==> config.mk <==
export PLATFORM = ihp-sg13g2
export DESIGN_NAME = tcp_payload_packer
export DESIGN_NICKNAME = d
export VERILOG_FILES = /design/src/rtl/tcp_payload_packer.sv
export SDC_FILE = /design/constraint.sdc
export NUM_CORES = 1
export LEC_CHECK = 0
export BUFFER_PORTS_ARGS = -buffer_cell sg13g2_buf_2
export CORE_MARGIN = 20
export CORE_UTILIZATION = 45
export CTS_CLUSTER_DIAMETER = 50
export DETAILED_ROUTE_END_ITERATION = 10
export PLACE_DENSITY_LB_ADDON = 0.05
export SYNTH_ARGS = -nofsm -noshare
export SYNTH_HDL_FRONTEND = slang
export SYNTH_SLANG_ARGS = --single-unit
==> constraint.sdc <==
create_clock -name clk -period 4.94 [get_ports clk]
set_input_delay 0.247 -clock clk [delete_from_list [all_inputs] [get_ports clk]]
set_output_delay 0.247 -clock clk [all_outputs]
set_load 0.01 [all_outputs]
==> src/rtl/tcp_payload_packer.sv <==
// Packs a byte stream into 32-bit big-endian words for two ping-pong TCP write
// memories, tracking each segment's byte length and one's-complement payload sum.
module tcp_payload_packer #(
  parameter int MAX_LEN   = 1024,
  parameter int IDLE_TOUT = 1000
) (
  input  logic        clk,
  input  logic        rst_n,
  input  logic [7:0]  s_dat_i,
  input  logic        s_val_i,
  input  logic        s_last_i,
  output logic        s_rdy_o,
  input  logic [1:0]  wr_lock_i,
  output logic [31:0] wdat_o,
  output logic        wr_o,
  output logic [1:0]  wr_sel_o,
  output logic        wr_op_stop_o,
  output logic [15:0] wdat_chksum_o,
  output logic [15:0] wdat_len_o,
  output logic        busy_o
);

  typedef enum logic [2:0] {IDLE, FILL, LAST_WR, STOP, WAIT_LOCK} state_t;

  localparam int              TW        = (IDLE_TOUT > 1) ? $clog2(IDLE_TOUT) : 1;
  localparam logic [TW-1:0]   TOUT_LAST = TW'((IDLE_TOUT > 0) ? IDLE_TOUT - 1 : 0);
  localparam logic [11:0]     LEN_LAST  = 12'(MAX_LEN - 1);

  state_t        state;
  logic          ptr;
  logic [11:0]   byte_cnt;
  logic [15:0]   acc;
  logic [31:0]   pack;
  logic [7:0]    hi_byte;
  logic [TW-1:0] tout_cnt;

  logic          accept;
  logic          close_by_byte;
  logic          idle_tick;
  logic          tout_hit;
  logic [1:0]    lane;
  logic [31:0]   pack_next;
  logic [15:0]   acc_byte;
  logic [15:0]   acc_tout;

  // One's-complement add; a+b folded once can never carry again.
  function automatic logic [15:0] ones_add(input logic [15:0] a, input logic [15:0] b);
    logic [16:0] s;
    s = {1'b0, a} + {1'b0, b};
    return s[15:0] + {15'd0, s[16]};
  endfunction

  assign lane          = byte_cnt[1:0];
  assign accept        = s_val_i & s_rdy_o;
  assign close_by_byte = accept & (s_last_i | (byte_cnt == LEN_LAST));
  assign idle_tick     = (IDLE_TOUT != 0) && (state == FILL) && (byte_cnt != 12'd0) && !accept;
  assign tout_hit      = idle_tick && (tout_cnt == TOUT_LAST);

  // NOTE: every variable gets a default at the top of always_comb so no path leaves it unassigned (no latch).
  always_comb begin
    pack_next = pack;
    case (lane)
      2'd0:    pack_next[31:24] = s_dat_i;
      2'd1:    pack_next[23:16] = s_dat_i;
      2'd2:    pack_next[15:8]  = s_dat_i;
      default: pack_next[7:0]   = s_dat_i;
    endcase
  end

  // Odd byte completes a pair; an even-position byte that closes the segment is padded with 00.
  assign acc_byte = byte_cnt[0]  ? ones_add(acc, {hi_byte, s_dat_i}) :
                    close_by_byte ? ones_add(acc, {s_dat_i, 8'h00}) : acc;
  assign acc_tout = byte_cnt[0]  ? ones_add(acc, {hi_byte, 8'h00}) : acc;

  // NOTE: sequential state uses non-blocking assignments so all registers update from pre-edge values.
  always_ff @(posedge clk or negedge rst_n) begin
    if (!rst_n) begin
      state         <= IDLE;
      ptr           <= 1'b0;
      byte_cnt      <= '0;
      acc           <= '0;
      pack          <= '0;
      hi_byte       <= '0;
      tout_cnt      <= '0;
      s_rdy_o       <= 1'b0;
      wdat_o        <= '0;
      wr_o          <= 1'b0;
      wr_sel_o      <= 2'b01;
      wr_op_stop_o  <= 1'b0;
      wdat_chksum_o <= '0;
      wdat_len_o    <= '0;
      busy_o        <= 1'b0;
    end else begin
      wr_o         <= 1'b0;
      wr_op_stop_o <= 1'b0;
      case (state)
        IDLE: begin
          if (!wr_lock_i[ptr]) begin
            wr_sel_o <= ptr ? 2'b10 : 2'b01;
            s_rdy_o  <= 1'b1;
            busy_o   <= 1'b1;
            state    <= FILL;
          end
        end
        FILL: begin
          if (accept) begin
            byte_cnt <= byte_cnt + 12'd1;
            tout_cnt <= '0;
            acc      <= acc_byte;
            if (!byte_cnt[0]) hi_byte <= s_dat_i;
            if ((lane == 2'd3) || close_by_byte) begin
              wdat_o <= pack_next;
              wr_o   <= 1'b1;
              pack   <= '0;
            end else begin
              pack <= pack_next;
            end
            if (close_by_byte) begin
              s_rdy_o <= 1'b0;
              state   <= LAST_WR;
            end
          end else if (tout_hit) begin
            acc      <= acc_tout;
            tout_cnt <= '0;
            s_rdy_o  <= 1'b0;
            state    <= LAST_WR;
            if (lane != 2'd0) begin
              wdat_o <= pack;
              wr_o   <= 1'b1;
              pack   <= '0;
            end
          end else if (idle_tick) begin
            tout_cnt <= tout_cnt + 1'b1;
          end
        end
        LAST_WR: begin
          wr_op_stop_o  <= 1'b1;
          wdat_len_o    <= {4'd0, byte_cnt};
          wdat_chksum_o <= acc;
          state         <= STOP;
        end
        STOP: state <= WAIT_LOCK;
        WAIT_LOCK: begin
          // The reader owns this buffer once it locks it; only then move to the other one.
          if (wr_lock_i[ptr]) begin
            ptr      <= ~ptr;
            byte_cnt <= '0;
            acc      <= '0;
            hi_byte  <= '0;
            tout_cnt <= '0;
            busy_o   <= 1'b0;
            state    <= IDLE;
          end
        end
        default: state <= IDLE;
      endcase
    end
  end

endmodule
==> summary.md, run 1 <==
| Metric | Value |
|---|---|
| Final hold vios | `0` |
| Synth Area per Inst | `15.0 um2` |
| N_diodes | `0` |
| Metal2 Wirelength | `roughly 19000 um` |
| Post-synthesis xor/xnor area fraction | `6.72%` |
| Synth top area share | `43.1%` |
| Failing checks | `max-fanout violations` |
| Detail Route Metal4 WL | `1230 um` |
| Power Density | `310 mW/mm2` |
| Final instance area | `0.0189 mm2` |
| Worst-Margin Slew | `622 ps` |
| Peak VDD IR | `4960 uV` |
| Synth area leader | `dfrbpq_1` |
| Final wirelength | `around 38000 um` |
| Rows | `50` |
| Io pins | `84` |
| FF-to-FF Start | `acc[12]` |
| Clock Root Buffer | `buf_8` |
| Top_reg_cell synth | `dfrbpq_1` |
| Post-DP HPWL | `29200 um` |
| Worst skew pair latency | `370 ps` |
| Die Span Y | `233 um` |
| Setup WS post-layout | `2460 ps` |
| Metal3 Wirelength | `18400 um` |
| Vias in the first global route | `8584` |
| Final setup skew | `slightly above 9 ps` |
| Setup tns final | `0 ps` |
| Core Util, Final | `about half` |
| Setup crit end kind | `register` |
| Initial core utilization | `46.2%` |
| Post-synthesis mux area share | `4.20%` |
| Yosys reg bits | `between 100 and 150` |
| Tapcells | `0` |
| Cell Area, Synth | `0.0168 mm2` |
| CTS H-tree depth | `5` |
| Die area | `0.0545 mm2` |
| Hold Startpoint | `wr_lock_i[0]` |
| Slew Viols, Final | `0` |
| Overflow after GRT | `0` |
| Tmin final | `approximately 2500 ps` |
| Largest family of logic cells by synthesized area | `simple AND/OR/NAND/NOR gates` |
| TritonCTS clock tree | `done` |
| CTS Hold Buffers Added | `0` |
| Commonest non-fill, non-tap cell in the layout | `dfrbpq_1` |
| Setup WS pre-CTS | `2400 ps` |
| Placed cell areas | `around 0.017 mm2` |
| First-pass GRT wire length | `58900 um` |
| Post-synthesis simple-gate area fraction | `23.6%` |
| Nets | `1265` |
| Max Cap Viol | `0` |
| Compound-Gate Fraction of Synth Area | `roughly 15%` |
| Detailed Routing Iterations Pass 1 | `5` |
| Sequential share of the synthesized area | `43.1%` |
| Worst R2R Setup Slack | `2460 ps` |
| Cells after Synth | `1126` |
| CTS Buf Count | `49` |
| Initial antenna violation count | `0` |
| DRC | `0` |
| Reg clk slew, reported paths | `30 ps` |
| DR vias | `about 8000` |
| Post-CTS resize count | `0` |
| Core Area | `0.0365 mm2` |
| Crit path to | `acc[15]` |
| Input/output buffers | `79` |
| Endpoints failing setup | `0` |
| Via-to-Cell Ratio | `6.53` |
| Ys Warns | `1` |
| Routability cong. | `0.516` |
| Synth-to-layout area growth | `12.1%` |
| Post-CTS Setup Bufs | `0` |
| Worst-path maximum fanout | `8` |
| Critical path launch point type | `register` |
| Worst min path class | `in2reg` |
| Die width | `between 200 and 250 um` |
| Sink Count | `148` |
| Unique masters post-synth | `34` |
| Fmax | `404 MHz` |
| FF-to-FF End | `acc[15]` |
| Reg2Reg Depth | `11` |
| WL/cell | `30.4 um` |
| CTS Buffer Depth | `3` |
| Max Used Layer | `Metal5` |
| Largest net degree at the start of global routing | `17` |
| Leakage | `1.20 uW` |
| Arrival @ worst endpoint | `2720 ps` |
| Worst Path Required | `5180 ps` |
| Total track usage | `9.31%` |
| Slew HR | `75.2%` |
| Setup crit start | `acc[12]` |
| Area contributors post-synth | `dfrbpq_1, o21ai_1, a21oi_1` |
| Unrepaired setup endpoints after global routing | `no` |
| Drt initial violations | `390` |
| Most frequent cells in the layout | `dfrbpq_1, nor2_1, nand2_1` |
| Period utilization | `50.2%` |
| Antenna viol nets, final | `0` |
| Crit Path Category | `reg2reg` |
| Share of cells above drive strength 1 | `10.7%` |
| Max-fanout violation count | `1` |
| Status | `complete, but fails checks` |
==> state kept, by name, summed over array words and instances (netlist names) <==
| name | count |
|---|---|
| wdat_o | 32 |
| wdat_chksum_o | 16 |
| busy_o | 1 |
| s_rdy_o | 1 |
| pack | 32 |
| wr_o | 1 |
| ptr | 1 |
| wdat_len_o | 12 |
| hi_byte | 8 |
| tout_cnt | 10 |
| byte_cnt | 12 |
| state | 3 |
| acc | 16 |
| wr_op_stop_o | 1 |
| wr_sel_o | 2 |
==> power by group <==
part / total [uW] / switching [uW] / internal, uW
combinational: 2060 / 1240 / 819
sequential: 2380 / 187 / 2190
clock: 1420 / 450 / 967
total: 5850 / 1870 / 3980
==> layout make-up <==
cell class,instances,area [um2]
Clock buffer,49,1500
Clock inverter,12,65.3
Fill cell,2112,17600
Inverter,40,218
Multi-Input combinational cell,835,8410
Sequential cell,148,7250
Tie cell,4,29.0
Timing Repair Buffer,173,1400
==> cells by family (layout without fill, tap and decap cells) <==
logic type                after synthesis  in the layout
buffers and inverters                 142            274
other                                   1              4
and+or+nand+nor                       454            454
DFF                                   148            148
xor gates and xnor gates               78             78
muxes                                  39             39
AOI/OAI and AO/OA                     264            264
==> worst min-delay path by stage <==
stage	endpoint	slack, ps	cells past startpoint
floorplan	pack[0]	260	1
global placement	pack[5]	270	1
detailed placement	pack[1]	270	1
CTS	wr_sel_o[0]	80	3
global route	wr_sel_o[0]	80	3
finish	wr_sel_o[1]	110	3
==> cell usage after synthesis, types with 17 or more instances <==
master,number
dfrbpq_1,148
nor2_1,122
nand2_1,104
o21ai_1,103
a21oi_1,98
buf_1,68
xnor2_1,46
and2_1,43
inv_1,40
mux2_1,39
nor2b_1,32
nor3_1,32
xor2_1,32
a22oi_1,26
a21o_1,23
nand3_1,23
buf_2,22
nand4_1,21
or2_1,17
==> critical path: stages, from the launching register on <==
cell	delay (ps)
dfrbpq_1	290
xor2_1	290
and4_1	280
nand4_1	150
a22oi_1	210
nor2_2	100
nor3_2	170
nand4_1	220
nand3b_1	250
a221oi_1	180
nand4_1	140
nand3_1	70
==> per-stage QoR <==
stage | power (uW) | instances | hold WS (ps)
after floorplan | 3860 | 1129 | 258
after global placement | 4440 | 1200 | 266
after detailed placement | 4440 | 1200 | 268
after CTS | 5870 | 1261 | 79.0
after global routing | 6190 | 1261 | 82.4
final | 5850 | 1261 | 105
==> routing by layer <==
| metal | up-vias | track usage (%) |
|---|---|---|
| Metal4 | 4 | 0.176 |
| Metal2 | 3861 | 21.7 |
| Metal1 | 4202 | - |
| Metal3 | 166 | 15.9 |
| Metal5 | - | 0 |
(Power assumes the default switching activity.)
==> run 2, diff against run 1 <==
--- a/config.mk
+++ b/config.mk
@@ -5,6 +5,7 @@
 export SDC_FILE = /design/constraint.sdc
 export NUM_CORES = 1
 export LEC_CHECK = 0
+export ABC_AREA = 1
 export BUFFER_PORTS_ARGS = -buffer_cell sg13g2_buf_2
 export CORE_MARGIN = 20
 export CORE_UTILIZATION = 45
==> constraint.sdc (replaced) <==
create_clock -name clk -period 2 [get_ports clk]
set_input_delay 0.1 -clock clk [delete_from_list [all_inputs] [get_ports clk]]
set_output_delay 0.1 -clock clk [all_outputs]
set_load 0.01 [all_outputs]
==> summary.md, run 2 <==
| Metric | Value |
|---|---|
| TritonCTS clock tree | `done` |
| N_diodes | `0 (unchanged)` |
| CTS Buffer Depth | `3 (unchanged)` |
| Crit Path Category | `reg2reg` |
| CP Buf/Inv Count | `18 (+18)` |
| Arrival @ worst endpoint | `2790 ps (+70 ps)` |
| Synth-to-layout area growth | `29.0%` |
| Family with the most delay on the worst path | `buffers and inverters` |
| Yosys reg bits | `148 (unchanged)` |
| Core Area | `0.0338 mm2 (-7.3%)` |
| Rows | `48 (-4.0%)` |
| Antenna viol nets, final | `0 (unchanged)` |
| Most frequent cells in the layout | `buf_1, inv_1, a21oi_1` |
| Total track usage | `9.57% (+0.26 points)` |
| Unique masters post-synth | `32 (-5.9%)` |
| CTS H-tree depth | `5 (unchanged)` |
| Synth Area per Inst | `13.7 um2 (-8.6%)` |
| Slew Viols, Final | `0 (unchanged)` |
| Ys Warns | `1 (unchanged)` |
| Power Density | `782 mW/mm2 (+150%)` |
| Die area | `0.0513 mm2 (-5.8%)` |
| Worst-path maximum fanout | `4 (-4)` |
| Final setup skew | `22.6 ps (+13.2 ps)` |
| Cell Area, Synth | `0.0157 mm2 (-7.0%)` |
| Sequential share of the synthesized area | `46.3% (+3.2 points)` |
| Most common cell in the synthesized netlist | `a21oi_1` |
| Routability cong. | `0.504 (-2.3%)` |
| Reg clk slew, reported paths | `30 ps (about the same)` |
| Post-DP HPWL | `28000 um (-4.2%)` |
| Worst-Margin Slew | `579 ps (-43.1 ps)` |
| Clock Root Buffer | `buf_8` |
| Commonest non-fill, non-tap cell in the layout | `buf_1` |
| Failing checks | `max-fanout violations, negative setup slack` |
| Input/output buffers | `79 (unchanged)` |
| Period utilization | `126% (+76 points)` |
| Tapcells | `0 (unchanged)` |
| Commonest cells post-synth | `a21oi_1, inv_1, dfrbpq_1` |
| Vias in the first global route | `8847 (+3.1%)` |
| Initial antenna violation count | `0 (unchanged)` |
| Setup WS post-layout | `-521 ps (-2980 ps)` |
| Initial core utilization | `46.3% (+0.16 points)` |
| Die Span Y | `227 um (-3.0%)` |
| Sink Count | `148 (unchanged)` |
| Area contributors post-synth | `dfrbpq_1, a21oi_1, o21ai_1` |
| Critical path launch point type | `register` |
| Synth area leader | `dfrbpq_1` |
| Endpoints failing setup | `11 (+11)` |
| Post-layout total power | `15800 uW (+170%)` |
| First-pass GRT wire length | `57600 um (-2.3%)` |
| Top flop regs | `pack: 32 flops, wdat_o: 32 flops` |
| Setup crit end kind | `register` |
| Synth top area share | `46.3% (+3.2 points)` |
| CTS Hold Buffers Added | `0 (unchanged)` |
| Worst skew pair latency | `380 ps (about the same)` |
| Max Cap Viol | `0 (unchanged)` |
| Final wirelength | `36500 um (-4.6%)` |
| Overflow after GRT | `0 (unchanged)` |
| Top_reg_cell synth | `dfrbpq_1` |
| Setup tns final | `-3250 ps (-3250 ps)` |
| Worst path slowest cell | `dfrbpq_1` |
| DRC | `0 (unchanged)` |
| Via-to-Cell Ratio | `5.68 (-13%)` |
| Slowest cell delay on critical path | `180 ps (-110 ps)` |
| Status | `complete, but fails checks` |
| Hold slack | `69.9 ps (-35.3 ps)` |
| Drt initial violations | `402 (+3.1%)` |
| Worst Path Required | `2270 ps (-2910 ps)` |
| Io pins | `84 (unchanged)` |
| Share of cells above drive strength 1 | `13.4% (+2.7 points)` |
| Largest net degree at the start of global routing | `17 (unchanged)` |
| Leakage | `0.957 uW (-20%)` |
| Max-fanout violation count | `1 (unchanged)` |
| Die width | `227 um (-3.0%)` |
| Crit path top cell by count | `buf_1` |
| Detailed Routing Iterations Pass 1 | `5 (unchanged)` |
| CTS Buf Count | `49 (unchanged)` |
| Unrepaired setup endpoints after global routing | `yes` |
| Nets | `1566 (+24%)` |
| Peak VDD IR | `17700 uV (+260%)` |
| Fmax | `397 MHz (-1.7%)` |
| Slew HR | `76.9% (+1.7 points)` |
| Tmin final | `2520 ps (+42.6 ps)` |
| DR vias | `8865 (+7.7%)` |
| Cells after Synth | `1145 (+1.7%)` |
| Worst min path class | `in2reg` |
| WL/cell | `23.4 um (-23%)` |
| Final hold vios | `0 (unchanged)` |
run 2: cell types whose count changed in the layout (fill, tap and decap cells not counted), moves of 18 or more:
cell / before / now
buf_2: 79 / 99
a21oi_1: 98 / 160
and2_1: 43 / 5
nor2b_1: 32 / 7
a22oi_1: 26 / 4
nor3_1: 32 / 8
nand2_1: 104 / 132
nand2_2: 0 / 19
nand3_1: 23 / 71
xnor2_1: 46 / 28
inv_1: 52 / 162
buf_1: 94 / 309
o21ai_1: 103 / 123
mux2_1: 39 / 5
run 2: layer usage:
layer	up-vias	wire length, um	global-route usage (%)
Metal1	4673	-	-
Metal4	8	1450	0.240
Metal2	3962	19400	24.2
Metal3	222	15600	14.9
Metal5	-	76	0
run 2: path summary, 6_finish.rpt:
kind                                    from           end  slack [ps]  depth (start not counted)
worst min register to register  byte_cnt[10]  byte_cnt[10]         290                          2
worst max-delay path                  acc[8]       acc[14]        -520                         29
max in group asynchronous              rst_n       pack[6]        1320                          4
worst max register to register        acc[8]       acc[14]        -520                         29
worst min-delay path            wr_lock_i[1]      state[2]          70                          6
min in group asynchronous              rst_n    wdat_o[23]         150                          2
run 2: cell type report:
cell class	instances	area, um2
clock inverter	12	65.3
tie	4	29.0
inverter	153	838
sequential	148	7260
timing repair buffer	419	3380
multi-input combinational	777	7120
fill	1927	13600
clock buffer	49	1500
run 2: logic make-up (layout without fill, tap and decap cells):
kind of cell,Yosys count,count (layout),synth area share (%)
buffers and inverters,219,633,8.82
DFF,148,148,46.3
and+or+nand+nor,432,432,22.7
AOI/OAI and AO/OA,296,296,17.4
other,1,4,0.0464
muxes,5,5,0.579
xor gates and xnor gates,44,44,4.08
run 2: per-stage QoR:
| stage | instances | util (%) | instance area, um2 | setup slack, ps |
|---|---|---|---|---|
| final | 1562 | 59.8 | 20200 | -521 |
| after global routing | 1562 | 59.8 | 20200 | -709 |
| after CTS | 1557 | 59.5 | 20100 | -381 |
| after detailed placement | 1433 | 53.3 | 18000 | -425 |
| after global placement | 1433 | 53.3 | 18000 | -373 |
| after floorplan | 1148 | - | 15700 | -386 |
run 2: worst reg2reg max path, delay by kind of cell, from the launching register on:
family | cells | stage delay [ps]
compound gates | 2 | 180
xor+xnor | 1 | 140
buf+inv | 18 | 1360
flops | 1 | 180
simple gates | 8 | 570
run 2: repair_timing:
action,in CTS,in global routing
hold endpoints to repair,0,0
resized for setup,13,18
setup buffers,67,15
pin swaps,14,23
cloned,0,0
endpoints found under the setup margin,11,66
run 2: power breakdown:
group | switching, uW | internal [uW]
clock network | 1060 | 2390
logic | 3570 | 2530
registers | 463 | 5790
